===== src/rtl/mux_dec_scanner.sv =====
// Registered N-to-1 mux with one-hot decode; MANUAL select or automatic SCAN with dwell.
// Ports: clk, rst_n (sync low), en, mode, s, w, mask -> y, f, ch, valid, wrap. Option: SCAN_MASK_EN.
module mux_dec_scanner #(
    parameter int N     = 4,
    parameter int SEL_W = 2,
    parameter int DWELL = 4
) (
    input  logic             clk,
    input  logic             rst_n,
    input  logic             en,
    input  logic             mode,
    input  logic [SEL_W-1:0] s,
    input  logic [N-1:0]     w,
    input  logic [N-1:0]     mask,
    output logic [N-1:0]     y,
    output logic             f,
    output logic [SEL_W-1:0] ch,
    output logic             valid,
    output logic             wrap
);

    localparam int CNT_W = (DWELL > 1) ? $clog2(DWELL) : 1;
    localparam logic [CNT_W-1:0] CNT_LAST = CNT_W'(DWELL - 1);
    localparam logic [N-1:0] ONE = {{(N-1){1'b0}}, 1'b1};

    typedef enum logic [1:0] {IDLE, MANUAL, SCAN} state_t;

    state_t           state;
    logic [CNT_W-1:0] cnt;

    logic [SEL_W-1:0] first_set;
    logic [SEL_W-1:0] next_set;
    logic             scan_live;

`ifdef SCAN_MASK_EN
    // Lowest enabled channel, used on scan entry.
    always_comb begin
        logic found;
        found     = 1'b0;
        first_set = '0;
        for (int i = 0; i < N; i++) begin
            if (!found && mask[i]) begin
                first_set = SEL_W'(i);
                found     = 1'b1;
            end
        end
    end

    // First enabled channel circularly after ch; k = N lands back on ch.
    always_comb begin
        logic             found;
        logic [SEL_W-1:0] idx;
        found    = 1'b0;
        idx      = '0;
        next_set = ch;
        for (int k = 1; k <= N; k++) begin
            idx = ch + SEL_W'(k);
            if (!found && mask[idx]) begin
                next_set = idx;
                found    = 1'b1;
            end
        end
    end

    assign scan_live = |mask;
`else
    logic unused_mask;
    assign unused_mask = ^mask;
    assign first_set   = '0;
    assign next_set    = ch + SEL_W'(1);
    assign scan_live   = 1'b1;
`endif

    logic [SEL_W-1:0] scan_nxt;
    logic [CNT_W-1:0] scan_cnt;
    logic             scan_wrap;

    always_comb begin
        scan_nxt  = ch;
        scan_cnt  = cnt + CNT_W'(1);
        scan_wrap = 1'b0;
        if (state != SCAN) begin
            scan_nxt = first_set;
            scan_cnt = '0;
        end else if (cnt == CNT_LAST) begin
            scan_nxt  = next_set;
            scan_cnt  = '0;
            // Stepping to a channel not above the current one closes a pass.
            scan_wrap = (next_set <= ch);
        end
    end

    always_ff @(posedge clk) begin
        if (!rst_n) begin
            state <= IDLE;
            cnt   <= '0;
            ch    <= '0;
            y     <= '0;
            f     <= 1'b0;
            valid <= 1'b0;
            wrap  <= 1'b0;
        end else if (!en || (mode && !scan_live)) begin
            // Empty mask parks in IDLE so the next live edge re-enters the scan.
            state <= IDLE;
            cnt   <= '0;
            y     <= '0;
            f     <= 1'b0;
            valid <= 1'b0;
            wrap  <= 1'b0;
        end else if (!mode) begin
            state <= MANUAL;
            cnt   <= '0;
            ch    <= s;
            y     <= ONE << s;
            f     <= w[s];
            valid <= 1'b1;
            wrap  <= 1'b0;
        end else begin
            state <= SCAN;
            cnt   <= scan_cnt;
            ch    <= scan_nxt;
            y     <= ONE << scan_nxt;
            f     <= w[scan_nxt];
            valid <= 1'b1;
            wrap  <= scan_wrap;
        end
    end

endmodule

===== config.mk =====
export PLATFORM = asap7
export DESIGN_NAME = mux_dec_scanner
export DESIGN_NICKNAME = d
export VERILOG_FILES = /design/src/rtl/mux_dec_scanner.sv
export SDC_FILE = /design/constraint.sdc
export NUM_CORES = 1
export LEC_CHECK = 0
export BUFFER_PORTS_ARGS = -buffer_cell BUFx2_ASAP7_75t_R
export CAP_MARGIN = 15
export CORE_MARGIN = 1
export CORE_UTILIZATION = 33
export CORNER = BC
export DETAILED_ROUTE_END_ITERATION = 16
export PLACE_DENSITY_LB_ADDON = 0.12
export SKIP_CTS_REPAIR_TIMING = 1
export SYNTH_ARGS = -nofsm -noshare
export SYNTH_HDL_FRONTEND = slang
export SYNTH_SLANG_ARGS = --single-unit

===== constraint.sdc =====
# times in ps, capacitances in fF
create_clock -name clk -period 140 [get_ports clk]
set_clock_uncertainty 5 [all_clocks]
set_input_delay 0 -clock clk [delete_from_list [all_inputs] [get_ports clk]]
set_output_delay 0 -clock clk [all_outputs]
set_load 2 [all_outputs]

==> impl_metrics.yaml, run 1 <==
routing:
  dr_iter_0_viols: 19
  m2_length_um: 73
  drt-total-wl_um: 176
  remaining_drc_errors: 0
  drt_first_pass_iters: 2
  dr_wl_m3_um: 80
  via_count: 749
  routedWlPerCell_um: 1.18
  vias_per_cell: 5.03
  top_layer_used: "M5"
  drtAntennaViolNets: 0
  route.m4.wl_um: 10
cts:
  clk_pin_slew_ps: 18
  worst_skew_pair.late_latency_ps: 31
  cts_htree_levels: 1
  tritoncts.num_buffers: 3
  tritoncts_num_sinks: 13
  cell_at_the_root_of_the_clock_tree: "BUFx2_ASAP7_75t_R"
  cts-root-to-sink-buffers: 2
  tritoncts: "done"
power:
  combPwrFrac_pct: 18.9
  p_sw_w: 0.0000758
  fin_total_pwr_w: 0.000288
  irDropWorstVdd_uv: 8540
  power.sequential.fraction_pct: 51.3
  static-leakage-power_nw: 8.18
  power.switching_fraction_pct: 26.3
  p_clk_share_pct: 29.8
  p_per_area_mw_per_mm2: 21300
  p_int_w: 0.000212
timing:
  finish_stage_setup_viols: 7
  actual_slew_at_the_worst_max_slew_pin_ps: 35.7
  worst_setup_slack_final_ps: -17.0
  post-route-min-period_ps: 157
  max_fclk_ghz: 6.37
  final_min_period_over_clock_period_pct: 112
  rsz0062_at_grt: "yes"
  final-hold-violation-count: 1
  final_max_slew_viol_count: 0
  relSlewSlack_pct: 88.8
  fin_worst_hold_slack_ps: -1.05
worst_setup_path:
  startpoint_kind_of_the_worst_setup_timing_path: "flip-flop"
  r2r-end: "f"
  setup.worst_path.start: "cnt[1]"
  required_ps: 165
  r2r_setup_slack_ps: -17
  worstPathArrival_ps: 182
  crit_path_max_incr_delay_ps: 53
  timing.critical_path.buf_inv: 0
  crit_chain: "OR3x2 -> OA211x2 -> AO221x1 -> AO31x2"
  rr_startpoint: "cnt[1]"
  cpMaxStageDelayCell: "DFFHQNx2_ASAP7_75t_R"
  end_kind: "flip-flop"
  critical_path.top_delay_family: "compound AO/OA/AOI/OAI gates"
  critPathMaxFanout: 5
  setup.worst_path.class: "flip-flop to flip-flop"
  timing.reg2reg.worst_path_depth: 4
grt:
  grt_pass1_vias: 713
  grt_pass1_wl_um: 283
  grt_start_max_net_pins: 8
  grtUsageTotal_pct: 4.27
  grt_overflow_total: 0
floorplan:
  die_x_um: 7.40
  core_area_um2: 27.4
  design.die.area_um2: 54.8
  placement_rows: 19
  floorplan.initialDensity_pct: 35.1
  die_h_um: 7.40
  boundaryPins: 23
finish:
  final_net_count: 126
  syn_to_final_growth_pct: 40.6
  stdcell_area_um2: 13.5
  num_antenna_cells: 0
  fillCellCount: 164
  drive_above_1_share_pct: 58.6
  layoutNonFillerInstCount: 149
placement:
  dp.cells: 135
  hpwl_um: 143
  dpl-instance-area_um2: 12.5
  place_congestion: 0.468
  i_o_buffers: 18
  detailedPlace.worstSlack_ps: -19.5
synthesis:
  area_of_the_mapped_netlist_um2: 9.62
  synth_seq_area_share_pct: 39.4
  synth.net_count: 88
  synth_seq_cells: 13
  syn-instance-count: 74
  ys.warnings.count: 1
  synth.distinct_cells: 27
  syn_avg_cell_area_um2: 0.130
worst_hold_path:
  hold_depth: 4
  hold_class: "input pin to flip-flop"
  hold_path_end: "y[1]"
  worst_hold_startpoint: "s[0]"
flow_run:
  drv_cap: 0
run_status:
  violations_in_the_final_reports: "negative hold slack, negative setup slack"
  outcome: "complete, but fails checks"
==> worst max-delay path by stage <==
stage,end,slack [ps],cells past startpoint
finish,f,-17,4
detailed placement,y[3],-20,4
global route,f,-19,4
CTS,f,-18,5
global placement,y[3],-19,4
floorplan,y[2],-13,4
==> power groups by stage <==
| stage | clock network, W | registers, W | logic, W |
|---|---|---|---|
| after global routing | 0.0000909 | 0.000148 | 0.0000571 |
| final | 0.0000857 | 0.000148 | 0.0000545 |
| after CTS | 0.0000867 | 0.000148 | 0.0000482 |
| after floorplan | 0 | 0.000153 | 0.0000295 |
| after detailed placement | 0 | 0.000153 | 0.0000482 |
| after global placement | 0 | 0.000153 | 0.0000481 |
==> state kept, by name (all words and copies together) (netlist names) <==
signal,cells
ch,2
cnt,2
f,1
state,2
valid,1
wrap,1
y,4
==> routing by layer <==
layer,up-vias,GRT usage (%)
M1,320,-
M2,386,9.05
M3,26,7.25
M4,17,2.08
M5,0,2.94
M6,0,0
M7,-,0
==> layout by cell type, fill, tap and decap left out <==
master                instances
OR2x2_ASAP7_75t_R             1
AND4x2_ASAP7_75t_R            1
AND3x1_ASAP7_75t_R            6
DFFHQNx2_ASAP7_75t_R          3
OR3x2_ASAP7_75t_R             1
OA21x2_ASAP7_75t_R            4
NAND2x2_ASAP7_75t_R           1
DFFHQNx1_ASAP7_75t_R         10
INVx1_ASAP7_75t_R            15
OAI21x1_ASAP7_75t_R           1
INVx2_ASAP7_75t_R             1
BUFx3_ASAP7_75t_R             8
OR3x1_ASAP7_75t_R             1
AO221x1_ASAP7_75t_R           1
NOR3x1_ASAP7_75t_R            3
AND4x1_ASAP7_75t_R            1
OR4x1_ASAP7_75t_R             1
NAND2x1_ASAP7_75t_R           3
AO21x2_ASAP7_75t_R            2
AND2x2_ASAP7_75t_R            6
AOI21x1_ASAP7_75t_R           1
AO21x1_ASAP7_75t_R            2
AO211x2_ASAP7_75t_R           1
AND5x1_ASAP7_75t_R            1
XOR2x2_ASAP7_75t_R            1
BUFx2_ASAP7_75t_R            31
OA211x2_ASAP7_75t_R           2
AO31x2_ASAP7_75t_R            2
==> through the flow <==
stage	util [%]	setup TNS (ps)
6_report	49.3	-99.1
4_1_cts	46.6	-108
3_5_place_dp	45.5	-123
5_1_grt	49.3	-123
3_3_place_gp	45.5	-118
2_1_floorplan	-	-78.7
==> logic make-up after synthesis <==
| group | share of synthesized area (%) |
|---|---|
| AND/OR/NAND/NOR | 27.6 |
| flip-flops | 39.4 |
| AO/OA/AOI/OAI | 21.7 |
| XOR/XNOR | 1.67 |
| buffers and inverters | 9.70 |
==> cell type report <==
class / count / area (um2) / share of cell area [%]
Inverter: 16 / 0.714 / 5.28
Sequential cell: 13 / 3.83 / 28.3
Multi-Input combinational cell: 43 / 4.91 / 36.3
Tap cell: 38 / 1.11 / 8.19
Timing Repair Buffer: 35 / 2.67 / 19.7
Clock buffer: 4 / 0.292 / 2.16
==> cells in the mapped netlist (all sizes together) <==
master,n,area [um2]
INV,16,0.714
DFFHQN,13,3.79
AND2,6,0.525
AND3,6,0.525
AO21,4,0.365
NAND2,4,0.408
OA21,4,0.408
NOR3,3,0.481
AND4,2,0.219
AO31,2,0.467
BUF,2,0.219
OA211,2,0.233
OR3,2,0.190
AND5,1,0.117
AO211,1,0.233
AO221,1,0.146
AOI21,1,0.117
OAI21,1,0.117
OR2,1,0.0875
OR4,1,0.102
XOR2,1,0.160
==> tightest hold or removal path: stages <==
cell,delay [ps]
BUFx2_ASAP7_75t_R,13
AND2x2_ASAP7_75t_R,15
AOI21x1_ASAP7_75t_R,8
NOR3x1_ASAP7_75t_R,11
No activity file was read; power rests on OpenSTA's default activity.
==> run 2: changes to the inputs <==
--- a/config.mk
+++ b/config.mk
@@ -5,6 +5,7 @@
 export SDC_FILE = /design/constraint.sdc
 export NUM_CORES = 1
 export LEC_CHECK = 0
+export ABC_AREA = 1
 export BUFFER_PORTS_ARGS = -buffer_cell BUFx2_ASAP7_75t_R
 export CAP_MARGIN = 15
 export CORE_MARGIN = 1
==> run 2 against run 1 <==
  * The flow finishes with violations (negative setup slack)
  * Largest power group unchanged
  * Utilization is 2.5 points higher
  * Fmax shrank 2.9%
  * Global-route usage down 0.38 points
  * Final cell count up 9.4%
  * Power grew 2.5%
  * Critical path depth is 3 higher
==> impl_metrics.yaml, run 2 <==
routing:
  dr_iter_0_viols: 10
  drt-total-wl_um: 167
  dr_wl_m3_um: 84
  via_count: 716
  vias_per_cell: 4.39
  remaining_drc_errors: 0
  routedWlPerCell_um: 1.02
  route.m4.wl_um: 10
  m2_length_um: 62
  drtAntennaViolNets: 0
  drt_first_pass_iters: 2
finish:
  num_antenna_cells: 0
  registers.top_by_ff_count: "y"
  utilization_of_the_core_after_routing_pct: 51.8
  largest_register_ffs: 4
  layoutNonFillerInstCount: 163
  final_net_count: 140
  drive_above_1_share_pct: 46.4
  fillCellCount: 160
  layout_common_cells: "BUFx2_ASAP7_75t_R, INVx1_ASAP7_75t_R, DFFHQNx1_ASAP7_75t_R"
  syn_to_final_growth_pct: 48.0
  layout_commonest_cell: "BUFx2_ASAP7_75t_R"
grt:
  grtUsageTotal_pct: 3.89
  grt_overflow_total: 0
  grt_pass1_wl_um: 257
  grt_start_max_net_pins: 8
  grt_pass1_vias: 668
power:
  irDropWorstVdd_uv: 8940
  fin_total_pwr_w: 0.000295
  p_per_area_mw_per_mm2: 20800
  static-leakage-power_nw: 8.37
placement:
  hpwl_um: 131
  i_o_buffers: 18
  dp.cells: 143
  place_congestion: 0.482
cts:
  cts-root-to-sink-buffers: 2
  tritoncts_num_sinks: 13
  tritoncts.num_buffers: 3
  cts_htree_levels: 1
  tritoncts: "done"
  worst_skew_pair.late_latency_ps: 31
  clk_pin_slew_ps: 18
  cell_at_the_root_of_the_clock_tree: "BUFx2_ASAP7_75t_R"
worst_setup_path:
  total_number_of_cells_along_the_worst_setup_path: 7
  timing.reg2reg.worst_path_depth: 7
  critPathMaxFanout: 6
  required_ps: 158
  cpMostUsedCell: "NAND2x1_ASAP7_75t_R"
  crit_chain: "NOR2x2 -> NAND2x2 -> NAND2x1 -> NAND2x1 -> AO21x2 -> OR2x2 -> NOR2x1"
  crit_path_max_incr_delay_ps: 47
  worstPathArrival_ps: 180
  end_kind: "flip-flop"
  setup.worst_path.class: "flip-flop to flip-flop"
  timing.critical_path.buf_inv: 0
  critical_path.top_delay_family: "simple AND/OR/NAND/NOR gates"
  cpMaxStageDelayCell: "DFFHQNx1_ASAP7_75t_R"
  startpoint_kind_of_the_worst_setup_timing_path: "flip-flop"
synthesis:
  synth.distinct_cells: 18
  area_of_the_mapped_netlist_um2: 9.61
  synth_top_area_share_pct: 39.5
  synth.area.top_cells: "DFFHQNx1_ASAP7_75t_R, NAND2x1_ASAP7_75t_R, INVx1_ASAP7_75t_R, NOR2x1_ASAP7_75t_R, AOI21x1_ASAP7_75t_R"
  synth.net_count: 93
  ys.warnings.count: 1
  syn-instance-count: 79
  ys_top_cells_by_count: "INVx1_ASAP7_75t_R, DFFHQNx1_ASAP7_75t_R, NAND2x1_ASAP7_75t_R"
  synthFlopType: "DFFHQNx1_ASAP7_75t_R"
  synthMostInstantiatedCell: "INVx1_ASAP7_75t_R"
  synthArstFlopShare_pct: 0
  syn_avg_cell_area_um2: 0.122
  synthDominantAreaCellType: "DFFHQNx1_ASAP7_75t_R"
  synth_seq_area_share_pct: 39.5
  synth_seq_cells: 13
timing:
  worst_setup_slack_final_ps: -21.8
  post-route-min-period_ps: 162
  relSlewSlack_pct: 89.7
  actual_slew_at_the_worst_max_slew_pin_ps: 32.8
  final_min_period_over_clock_period_pct: 116
  max_fclk_ghz: 6.18
  final-hold-violation-count: 0
  final_max_slew_viol_count: 0
  finish_stage_setup_viols: 7
  rsz0062_at_grt: "yes"
worst_hold_path:
  hold_depth: 4
  hold_class: "input pin to flip-flop"
flow_run:
  drv_cap: 0
floorplan:
  placement_rows: 19
  boundaryPins: 23
  floorplan.initialDensity_pct: 35.0
  design.die.area_um2: 54.7
  core_area_um2: 27.4
  die_x_um: 7.40
  die_h_um: 7.40
run_status:
  outcome: "complete, but fails checks"
  violations_in_the_final_reports: "negative setup slack"
-- run 2: logic make-up after synthesis --
kind of cell | count (synthesis) | synth area share (%)
buffers and inverters | 20 | 9.86
DFF | 13 | 39.5
AOI/OAI and AO/OA | 14 | 17.6
and+or+nand+nor | 32 | 33.1
-- run 2: tightest hold or removal path, cell delays in order --
cell	delay, ps
BUFx2_ASAP7_75t_R	10
BUFx2_ASAP7_75t_R	16
AO21x2_ASAP7_75t_R	18
OAI22x1_ASAP7_75t_R	6
-- run 2: routing by layer --
metal	GRT usage (%)	part of all wire, %	vias up
M4	1.84	6.0	10
M3	6.87	50	23
M2	7.68	37	351
M7	0	0	-
M1	-	-	332
M6	0	0	0
M5	3.02	5.4	0
-- run 2: cell type report --
class	count	area, um2	area share (%)
tap	38	1.11	7.79
inverter	19	0.875	6.15
multi-input combinational	46	4.87	34.3
clock buffer	4	0.292	2.05
sequential	13	3.79	26.7
timing repair buffer	43	3.28	23.1
-- run 2: path summary, 6_finish.rpt --
check                            start      to  slack, ps
worst min-delay path              mode   ch[1]          2
worst max register to register  cnt[1]    y[2]        -22
worst max-delay path            cnt[1]    y[2]        -22
worst min register to register  cnt[1]  cnt[1]         43
-- run 2: through the flow --
stage	setup slack (ps)	cell area, um2	hold slack, ps	setup TNS (ps)
after global routing	-28.3	14.2	1.44	-153
after global placement	-22.2	12.7	14.5	-120
after detailed placement	-25.5	12.7	14.7	-136
final	-21.8	14.2	1.73	-105
after floorplan	-24.8	9.61	-2.72	-135
after CTS	-21.6	13.0	-20.7	-109
-- run 2: where the power goes --
| group | total [W] | switching (W) | internal, W |
|---|---|---|---|
| Sequential | 0.000147 | 0.00000231 | 0.000145 |
| Combinational | 0.0000634 | 0.0000324 | 0.0000310 |
| Clock | 0.0000845 | 0.0000465 | 0.0000380 |
| Total | 0.000295 | 0.0000813 | 0.000214 |
==> run 3: changes to the inputs <==
--- a/config.mk
+++ b/config.mk
@@ -8,6 +8,7 @@
 export ABC_AREA = 1
 export BUFFER_PORTS_ARGS = -buffer_cell BUFx2_ASAP7_75t_R
 export CAP_MARGIN = 15
+export CORE_ASPECT_RATIO = 1.2
 export CORE_MARGIN = 1
 export CORE_UTILIZATION = 33
 export CORNER = BC
==> run 3 against run 2 <==
  * Register-to-register slack better by 3 ps
  * Die area up 0.17%
  * Routed wire length down 9.0%
  * Critical path type unchanged
  * Global-route usage fell by 0.15 points
  * Final cell count up 3.1%
  * Clock power is 2% lower
  * The run ends with negative hold slack, negative setup slack unresolved
  * Fmax increased by 1.6%
  * Via count down 3.1%
  * Hold slack got worse by 3.0 ps
  * Sequential cell count did not move
==> impl_metrics.yaml, run 3 (synthesis gave the netlist of run 2 again) <==
cts:
  clk_pin_slew_ps: 17
  worst_skew_pair.late_latency_ps: 30
  cts-root-to-sink-buffers: 2
  cts_htree_levels: 1
  tritoncts_num_sinks: 13
  tritoncts.num_buffers: 3
  tritoncts: "done"
  cell_at_the_root_of_the_clock_tree: "BUFx2_ASAP7_75t_R"
floorplan:
  floorplan.initialDensity_pct: 34.9
  boundaryPins: 23
  die_x_um: 6.93
  core_area_um2: 27.6
  die_h_um: 7.91
  design.die.area_um2: 54.8
  placement_rows: 21
finish:
  register_area_um2: 3.79
  layout_common_cells: "BUFx2_ASAP7_75t_R, INVx1_ASAP7_75t_R, DFFHQNx1_ASAP7_75t_R"
  final_net_count: 141
  drive_above_1_share_pct: 46.8
  largest_register_ffs: 4
  stdcell_area_um2: 14.5
  layout_commonest_cell: "BUFx2_ASAP7_75t_R"
  syn_to_final_growth_pct: 50.7
  fillCellCount: 159
  area_of_the_multi_input_gates_um2: 4.87
  num_antenna_cells: 0
  registers.top_by_ff_count: "y"
placement:
  detailedPlace.worstSlack_ps: -22.6
  i_o_buffers: 18
  place_congestion: 0.486
  dpl-instance-area_um2: 12.9
  hpwl_um: 128
routing:
  via_count: 694
  routedWlPerCell_um: 0.905
  drtAntennaViolNets: 0
  drt_first_pass_iters: 2
  vias_per_cell: 4.13
  remaining_drc_errors: 0
  drt-total-wl_um: 152
  dr_iter_0_viols: 3
timing:
  final-hold-violation-count: 1
  relSlewSlack_pct: 89.8
  fin_worst_hold_slack_ps: -1.30
  actual_slew_at_the_worst_max_slew_pin_ps: 32.6
  rsz0062_at_grt: "yes"
  finish_stage_setup_viols: 7
  post-route-min-period_ps: 159
  final_min_period_over_clock_period_pct: 114
  final_max_slew_viol_count: 0
  max_fclk_ghz: 6.28
  worst_setup_slack_final_ps: -19.2
power:
  p_per_area_mw_per_mm2: 20400
  static-leakage-power_nw: 8.60
  fin_total_pwr_w: 0.000295
  irDropWorstVdd_uv: 8560
grt:
  grt_start_max_net_pins: 8
  grt_overflow_total: 0
  grt_pass1_vias: 649
  grt_pass1_wl_um: 255
  m3_usage_pct: 7.29
  use_m4_pct: 1.57
  grt-busiest-layer: "M3"
  grt_use_m2_pct: 7.25
  grtUsageTotal_pct: 3.74
worst_setup_path:
  end_kind: "flip-flop"
  startpoint_kind_of_the_worst_setup_timing_path: "flip-flop"
  setup.worst_path.class: "flip-flop to flip-flop"
  critPathMaxFanout: 6
  required_ps: 158
  worstPathArrival_ps: 177
  r2r_setup_slack_ps: -19
flow_run:
  drv_cap: 0
worst_hold_path:
  hold_class: "input pin to flip-flop"
run_status:
  violations_in_the_final_reports: "negative hold slack, negative setup slack"
  outcome: "complete, but fails checks"
-- run 3: changes by cell type in the layout (fill, tap and decap cells not counted) --
cell / delta
BUFx6f_ASAP7_75t_R: +1
-- run 3: per-layer routing --
| layer | vias up | part of all wire [%] | wire length, um |
|---|---|---|---|
| M1 | 334 | - | - |
| M2 | 331 | 38 | 58 |
| M3 | 24 | 50 | 76 |
| M4 | 5 | 5.9 | 9 |
| M5 | 0 | 4.6 | 7 |
| M6 | 0 | 0 | 0 |
| M7 | - | 0 | 0 |
-- run 3: area by class of cell --
type / instances / share of cell area [%]
timing repair buffer: 44 / 23.7
inverter: 19 / 6.04
tap: 42 / 8.46
sequential: 13 / 26.2
multi-input combinational: 46 / 33.6
clock buffer: 4 / 2.01
-- run 3: worst paths after layout --
check / startpoint / endpoint / cells past startpoint
max reg2reg: cnt[1] / y[3] / 7
max: cnt[1] / y[3] / 7
min: mode / state[1] / 3
min reg2reg: ch[1] / ch[1] / 2
-- run 3: stage by stage --
step                      std cells  setup TNS [ps]  util, %  hold WS (ps)
after detailed placement        147            -119     46.9          14.5
after global placement          147            -108     46.9          14.4
final                           168           -89.7     52.5         -1.30
after global routing            168            -127     52.5          1.04
after CTS                       151           -99.2     47.9         -19.7
after floorplan                  79            -135        -         -2.72
-- run 3: report_power, final --
| part | leakage (nW) | internal [W] | switching, W |
|---|---|---|---|
| registers | 2.12 | 0.000145 | 0.00000228 |
| logic | 6.30 | 0.0000324 | 0.0000324 |
| clock network | 0.174 | 0.0000380 | 0.0000450 |
-- run 3: worst max-delay path: stages (launching register included) --
cell and delay [ps]:
DFFHQNx1_ASAP7_75t_R 45, NOR2x2_ASAP7_75t_R 21, NAND2x2_ASAP7_75t_R 9, NAND2x1_ASAP7_75t_R 10, NAND2x1_ASAP7_75t_R 10, AO21x2_ASAP7_75t_R 22, OR2x2_ASAP7_75t_R 20, NOR2x1_ASAP7_75t_R 7
